$ cat src/rtl/lc3b_types.sv
// Shared LC-3b type definitions used by the memory responder and its storage array.
package lc3b_types;

    typedef logic [15:0] lc3b_word;
    typedef logic [1:0]  lc3b_mem_wmask;

    typedef enum logic [1:0] {
        IDLE = 2'd0,
        WAIT = 2'd1,
        RESP = 2'd2
    } lc3b_memresp_state;

    localparam int LC3B_MEMRESP_MAX_LATENCY = 15;

endpackage

$ cat src/rtl/lc3b_mem_array.sv
// Byte-lane storage: two 8-bit banks sharing a word address, per-lane synchronous write,
// combinational word read. Contents are never reset.
module lc3b_mem_array
    import lc3b_types::*;
#(
    parameter int WORD_BITS = 7
) (
    input  logic                 clk,
    input  lc3b_mem_wmask        we,
    input  logic [WORD_BITS-1:0] waddr,
    input  lc3b_word             wdata,
    input  logic [WORD_BITS-1:0] raddr,
    output lc3b_word             rdata
);

    localparam int DEPTH = 1 << WORD_BITS;

    logic [7:0] lo_r [DEPTH];
    logic [7:0] hi_r [DEPTH];

    // lane-masked write; a cleared lane keeps its byte
    always_ff @(posedge clk) begin
        if (we[0]) begin
            lo_r[waddr] <= wdata[7:0];
        end
        if (we[1]) begin
            hi_r[waddr] <= wdata[15:8];
        end
    end

    assign rdata = {hi_r[raddr], lo_r[raddr]};

endmodule

$ cat src/rtl/lc3b_mem_responder.sv
// Slave end of the LC-3b memory handshake: latches a request, waits LATENCY cycles,
// pulses mem_resp for one cycle and commits writes on the edge leaving RESP.
module lc3b_mem_responder
    import lc3b_types::*;
#(
    parameter int ADDR_BITS = 8,
    parameter int LATENCY   = 3
) (
    input  logic          clk,
    input  logic          rst,
    input  logic          mem_read,
    input  logic          mem_write,
    input  lc3b_mem_wmask mem_byte_enable,
    input  lc3b_word      mem_address,
    input  lc3b_word      mem_wdata,
    output logic          mem_resp,
    output lc3b_word      mem_rdata,
    output logic          busy,
    output logic          proto_err
);

    localparam int         WB       = ADDR_BITS - 1;
    localparam logic [3:0] CNT_LOAD = 4'(LATENCY - 1);

    lc3b_memresp_state state_r, state_s;
    logic [3:0]        cnt_r, cnt_s;
    logic [WB-1:0]     addr_r;
    lc3b_word          wdata_r;
    lc3b_mem_wmask     mask_r;
    logic              is_write_r;
    logic              resp_r;
    lc3b_word          rdata_r;
    logic              busy_r;
    logic              proto_err_r;

    logic              req_s;
    logic              accept_s;
    logic              write_op_s;
    logic [WB-1:0]     rd_addr_s;
    lc3b_word          rd_word_s;
    lc3b_mem_wmask     we_s;
    logic              unused_s;

    assign req_s      = mem_read | mem_write;
    assign accept_s   = (state_r == IDLE) && req_s;
    // with LATENCY=1 RESP is entered on the accepting edge, before the latches are loaded
    assign write_op_s = accept_s ? mem_write : is_write_r;
    assign rd_addr_s  = accept_s ? mem_address[ADDR_BITS-1:1] : addr_r;
    assign unused_s   = ^{mem_address[15:ADDR_BITS], mem_address[0]};

    // next-state and latency counter
    always_comb begin
        state_s = state_r;
        cnt_s   = cnt_r;
        case (state_r)
            IDLE: begin
                if (req_s) begin
                    cnt_s   = CNT_LOAD;
                    state_s = (LATENCY == 1) ? RESP : WAIT;
                end else begin
                    state_s = IDLE;
                end
            end
            WAIT: begin
                if (!req_s) begin
                    state_s = IDLE;
                end else if (cnt_r <= 4'd1) begin
                    cnt_s   = 4'd0;
                    state_s = RESP;
                end else begin
                    cnt_s = cnt_r - 4'd1;
                end
            end
            RESP: begin
                state_s = IDLE;
            end
            default: begin
                state_s = IDLE;
                cnt_s   = 4'd0;
            end
        endcase
    end

    // storage write enable, suppressed under reset so an aborted access never commits
    always_comb begin
        if ((state_r == RESP) && is_write_r && !rst) begin
            we_s = mask_r;
        end else begin
            we_s = 2'b00;
        end
    end

    // state, request latches and registered outputs
    always_ff @(posedge clk) begin
        if (rst) begin
            state_r     <= IDLE;
            cnt_r       <= 4'd0;
            addr_r      <= '0;
            wdata_r     <= 16'h0000;
            mask_r      <= 2'b00;
            is_write_r  <= 1'b0;
            resp_r      <= 1'b0;
            rdata_r     <= 16'h0000;
            busy_r      <= 1'b0;
            proto_err_r <= 1'b0;
        end else begin
            state_r <= state_s;
            cnt_r   <= cnt_s;
            resp_r  <= (state_s == RESP);
            busy_r  <= (state_s != IDLE);
            if (accept_s) begin
                addr_r     <= mem_address[ADDR_BITS-1:1];
                wdata_r    <= mem_wdata;
                mask_r     <= mem_byte_enable;
                is_write_r <= mem_write;
                if (mem_read && mem_write) begin
                    proto_err_r <= 1'b1;
                end
            end
            if ((state_s == RESP) && !write_op_s) begin
                rdata_r <= rd_word_s;
            end
        end
    end

    lc3b_mem_array #(
        .WORD_BITS(WB)
    ) u_array (
        .clk  (clk),
        .we   (we_s),
        .waddr(addr_r),
        .wdata(wdata_r),
        .raddr(rd_addr_s),
        .rdata(rd_word_s)
    );

    assign mem_resp  = resp_r;
    assign mem_rdata = rdata_r;
    assign busy      = busy_r;
    assign proto_err = proto_err_r;

endmodule

$ cat config.mk
export PLATFORM = ihp-sg13g2
export DESIGN_NAME = lc3b_mem_responder
export DESIGN_NICKNAME = d
export VERILOG_FILES = /design/src/rtl/lc3b_types.sv /design/src/rtl/lc3b_mem_array.sv /design/src/rtl/lc3b_mem_responder.sv
export SDC_FILE = /design/constraint.sdc
export NUM_CORES = 2
export LEC_CHECK = 0
export ABC_AREA = 1
export BUFFER_PORTS_ARGS = -buffer_cell sg13g2_buf_4
export CAP_MARGIN = 25
export CORE_AREA = 18 18 908 645
export DETAILED_ROUTE_END_ITERATION = 8
export DIE_AREA = 0 0 926 663
export PLACE_DENSITY_LB_ADDON = 0.05
export SLEW_MARGIN = 30
export SYNTH_ARGS = -nofsm -noshare
export SYNTH_HDL_FRONTEND = slang
export SYNTH_SLANG_ARGS = --single-unit
$ cat constraint.sdc
create_clock -name clk -period 4.4 [get_ports clk]
set_input_delay 0.88 -clock clk [delete_from_list [all_inputs] [get_ports clk]]
set_output_delay 0.88 -clock clk [all_outputs]
set_load 0.01 [all_outputs]
# Yosys cells after proc, flatten, opt, wreduce, memory -nomap -nowiden

Memories as Yosys holds them, arrays and structs flattened. A register that Yosys moved wholly into a read port is not among the register bits.
Cells that the tools add are included.

Input port bits: 38
Output and inout port bits: 19
RAM bits: 2048
Register bits: 35
Memories kept: 2

Add/sub/neg operators: 1
Bitwise operators: 2
Eq/ne operators: 5
$lt $le $gt $ge: 1
Reduce and logical (&&, ||, !) cells: 11
Multiplexer cells: 15

Memory list:

| memory       | depth | bits a word | read ports | clocked after Yosys merged registers in | write ports | RTL line             | text |
|---|---|---|---|---|---|---|---|
| u_array.hi_r | 128   | 8           | 1          | 1                                       | 1           | lc3b_mem_array.sv:19 | `logic [7:0] hi_r [DEPTH];` |
| u_array.lo_r | 128   | 8           | 1          | 1                                       | 1           | lc3b_mem_array.sv:18 | `logic [7:0] lo_r [DEPTH];` |

Operator list:

| kind                                                                   | count |
|---|---|
| 4-bit 2-to-1 mux                                                       | 3 |
| 4-bit case mux with 3 select lines                                     | 1 |
| 7-bit 2-to-1 mux                                                       | 1 |
| 1-bit 2-to-1 mux                                                       | 6 |
| 2-bit 2-to-1 mux                                                       | 3 |
| 1-bit logical AND                                                      | 5 |
| 2-bit == test (second input constant)                                  | 2 |
| 4-bit by 1-bit <= comparator with 1-bit output (second input constant) | 1 |
| 2-bit != test (second input constant)                                  | 2 |
| 2-bit case mux with 2 select lines                                     | 1 |
| 4-bit by 1-bit subtractor with 4-bit output (second input constant)    | 1 |
| 3-bit AND reduction                                                    | 1 |
| 2-bit by 1-bit == test with 1-bit output (second input constant)       | 1 |
| 1-bit zero test                                                        | 2 |
| 2-bit zero test                                                        | 1 |
| 2-bit AND reduction                                                    | 1 |
| 2-bit nonzero test                                                     | 1 |
| 1-bit inverter                                                         | 1 |
| 1-bit OR                                                               | 1 |

# Depth between registers and ports, before layout

Depth in word-level cells: 6
Depth in mapped cells: 22
Mapped depth without buffers: 17

# By module

Synthesis repeated with hierarchy kept, for this count alone.

Cell total of the unflattened synthesis: 12321
Area, all modules: 197446.6 µm²

By module, submodules not included:

| module             | times used | area each (µm²) | cells an instance | seq. area each (µm²) |
|---|---|---|---|---|
| lc3b_mem_array     | 1          | 193137.4        | 12047             | 100329.1 |
| lc3b_mem_responder | 1          | 4309.2          | 274               | 2449.4 |

# Worst setup path after synthesis

OpenSTA, ideal clock, no wires.

Path kind: in2reg
Start: input port mem_read
End: register rdata_r[9] (netlist: mem_rdata[9]) (read register of u_array.hi_r)
Data required time: 4.282 ns
Setup slack: 2.044 ns
Buffers on the path: 8
Data arrival time: 2.239 ns
Cell stages on the path: 21
Library setup time: 0.118 ns
Cell sequence: inv_1 > nand2_1 > buf_8 > nand2_2 > buf_8 > nand2_2 > buf_16 > nand2_2 > buf_8 > buf_16 > buf_16 > buf_16 > buf_16 > o21ai_1 > nand3_1 > nand3_1 > nand3_1 > nand3_1 > nand3_1 > nor2b_2 > nor2b_2

Longest elaborated chain between the ends: 5
Elaborated cells on any way between the ends: 10

Ends and longest elaborated chain:

| element                                                                | RTL line                  | text |
|---|---|---|
| from (decl)                                                            | lc3b_mem_responder.sv:11  | `input logic mem_read,` |
| 1-bit OR (*)                                                           | lc3b_mem_responder.sv:44  | `assign req_s = mem_read \| mem_write;` |
| 2-bit 2-to-1 mux, or another cell as far along                         | lc3b_mem_responder.sv:65  | `if (!req_s) begin` |
| 2-bit case mux with 2 select lines or 1-bit 2-to-1 mux (tied branches) | -                         |  |
| 2-bit == test or 1-bit zero test (tied branches)                       | lc3b_mem_responder.sv:120 | `if ((state_s == RESP) && !write_op_s) begin` |
| 1-bit logical AND                                                      | lc3b_mem_responder.sv:120 |  |
| to (decl)                                                              | lc3b_mem_responder.sv:32  | `lc3b_word rdata_r;` |

Every way passes the cells marked *; elsewhere a longest branch is shown, timed or not.
A chain may end at the register's enable or synchronous reset.

# Worst setup path in the final report

Start: input port mem_read
End: register rdata_r[1] (netlist: mem_rdata[1]) (read register of u_array.lo_r)

The elaborated chain is that of the path after synthesis.

==> summary.txt <==
Status -> finished, final reports clean
Mapped Area -> 193000 sq um
Setup Viol. Count Final -> 0
Max-slew violation count -> 0
Row cnt -> 165
# H-tree levels -> 6
CP Launch Point -> mem_read
Dpl cells -> 14900
Hpwl dp -> 428000 microns
Max Freq -> 0.279 GHz
Final Core Density -> 40.3%
Die height -> 663 microns
Synthesized area per cell -> 15.7 sq um
DRC Markers -> 0
Yosys cell types -> 24
Top-area cell type share of the netlist area -> 53.1%
Max-fanout violation count -> 0
Rel. slew slack -> 59.6%
Skew final -> 0.0266 ns
Via density per instance -> 5.78
Die Wd -> 926 microns
Post_cts resized -> 0
Data required time of the worst path -> 4.72 ns
Hold bufs inserted after CTS -> 0
Metal3 WL post-DR -> 282000 microns
P_leak -> 21.6 uW
I/O Buffers -> 47
Reg2reg start -> state_r[1]$_SDFF_PP0_
Total CTS buffers -> 336
Final hold viol count -> 0
Drt first-iter violations -> 3997
First-pass GRT wire length -> 755000 microns
Sinks on Clock Net -> 2098
Top routing layer used -> Metal5
Metal2 WL -> 241000 microns
Worst-path fanout max -> 8
Layout area overhead -> 15.5%
Final GP Congestion -> 0.493
Peak VDD IR -> 35.9 mV
Max Cap Violations -> 0
Non-filler instance count after layout -> 15300
RSZ-0062 raised after global routing -> no
Crit path DAT -> 3.90 ns
Min-Delay Path Class -> flip-flop to flip-flop
Routed WL per cell -> 35.0 microns
Tapcells -> 0
Clk slew on worst S/H paths -> 0.02 ns
Via count -> 88400
Worst skew pair latency -> 0.47 ns
Synth Instances -> 12300
Core area -> 555000 sq um
Power Density -> 227 nW/um^2
CTS root buffer -> buf_16
Synth top area cells -> dfrbpq_1, nand2_1, o21ai_1
Remaining global-route overflow -> 0
Pin count of the biggest net entering global routing -> 9
Worst Tran Pin Value -> 1.01 ns
Tot GR Track Use -> 10.8%
Antenna violations before repair -> 5
Hold Slack -> 0.281 ns
Yosys top cell by area -> dfrbpq_1
Fraction of layout cells with a size suffix above 1 -> 4.65%
Die area -> 614000 sq um
Final period util -> 81.3%
Crit path time final -> 3.58 ns
I/O Pins -> 57
CTS tree -> done
Kind of critical path -> input port to flip-flop
NumNets Final -> 15300
Number of detailed-route iterations in the first pass -> 5
Hold path startpoint -> cnt_r[3]$_SDFFE_PP0P_
Initial Util -> 34.9%
Flop and latch count out of synthesis -> 2098
ANT nets after route -> 0
Sum of negative setup slack -> 0 ns
Post-synthesis sequential area ratio -> 53.1%
Clock buffer depth -> 4
Total wire length -> 536000 microns
Vias in the first global route -> 91600
Setup bufs post-CTS -> 0
Worst Setup End Kind -> flip-flop
Startpoint Class -> input port
Yosys warnings -> 1
DR WL Metal4 -> 8990 microns
==> worst max-delay path, cell delays in order <==
cell and delay (ns):
buf_4 0.07, inv_1 0.04, nand2_1 0.07, buf_1 0.20, buf_1 0.17, nand3_1 0.09
buf_1 0.11, nand2_2 0.18, buf_1 0.29, buf_1 0.26, buf_1 0.18, nand3_1 0.20
nand3_1 0.12, nand3_1 0.40, nand3_1 0.13, nand3_1 0.18, nand2_1 0.07, nor2b_1 0.14
nor2b_1 0.10
==> layout make-up <==
type                            count  area (sq um)
Timing Repair Buffer             1794         14700
Multi-Input combinational cell   8640         71800
Clock buffer                      386         17500
Sequential cell                  2098        103000
Inverter                          264          1450
Fill cell                       35000        331000
Antenna cell                        4          21.8
Tie cell                         2098         15200
==> state kept, by name (all words and copies together) (netlist names) <==
register / cells
proto_err: 1
u_array.hi_r: 1024
mask_r: 2
cnt_r: 4
addr_r: 7
u_array.lo_r: 1024
mem_rdata: 16
is_write_r: 1
busy: 1
state_r: 2
wdata_r: 16
==> path summary, 6_finish.rpt <==
kind                                     to  slack, ns  cells past startpoint
hold reg to reg       cnt_r[3]$_SDFFE_PP0P_       0.28                      2
hold / removal        cnt_r[3]$_SDFFE_PP0P_       0.28                      2
setup reg to reg  mem_rdata[1]$_SDFFE_PP0P_       1.15                     16
setup / recovery  mem_rdata[1]$_SDFFE_PP0P_       0.82                     19
==> per-layer routing <==
layer   GRT usage (%)  up-vias
Metal5          0.246        -
Metal4         0.0807       69
Metal3           21.2     1188
Metal2           21.8    41200
Metal1              -    45900
==> placed cells by master (no fill, tap or decap), types with 251 or more instances in the layout <==
master,n
a21oi_1,251
inv_1,261
nand2_1,3545
buf_1,1509
dfrbpq_1,2098
o21ai_1,2287
nand2b_1,584
nand3_1,1732
tiehi,2098
buf_16,389
==> per-stage QoR <==
step	total power, uW	area [sq um]	setup slack, ns
global route	52100	223000	0.646
CTS	50800	223000	1.01
finish	50600	223000	0.822
floorplan	29900	209000	2.04
detailed placement	31600	206000	0.339
global placement	31700	206000	0.346
==> cells in the mapped netlist <==
master and n:
nor2b_2 24, nand4_1 1, nor3_1 2, nor2_2 1, nand3_1 1732, nand2b_1 584, o21ai_1 2287, inv_4 2
nor2b_1 10, nor2_1 182, inv_2 1, buf_2 558, buf_1 307, inv_1 261, a22oi_1 2, nand2_2 11
dfrbpq_1 2098, buf_4 138, a21oi_1 251, nand2_1 3545, a21o_1 8, buf_8 266, buf_16 42, tiehi 1
==> cells by family after synthesis <==
| kind of cell | Yosys count | share of synthesized area, % |
|---|---|---|
| AOI/OAI and AO/OA | 2548 | 12.0 |
| buffers and inverters | 1575 | 9.78 |
| DFF | 2098 | 53.1 |
| other | 1 | 0.00375 |
| and+or+nand+nor | 6092 | 25.1 |
==> power by group <==
group | total, uW | internal (uW) | switching [uW]
Sequential | 25900 | 25900 | 27.5
Combinational | 5470 | 1450 | 4020
Clock | 19200 | 12700 | 6470
Power figures use the tool's default switching activity.
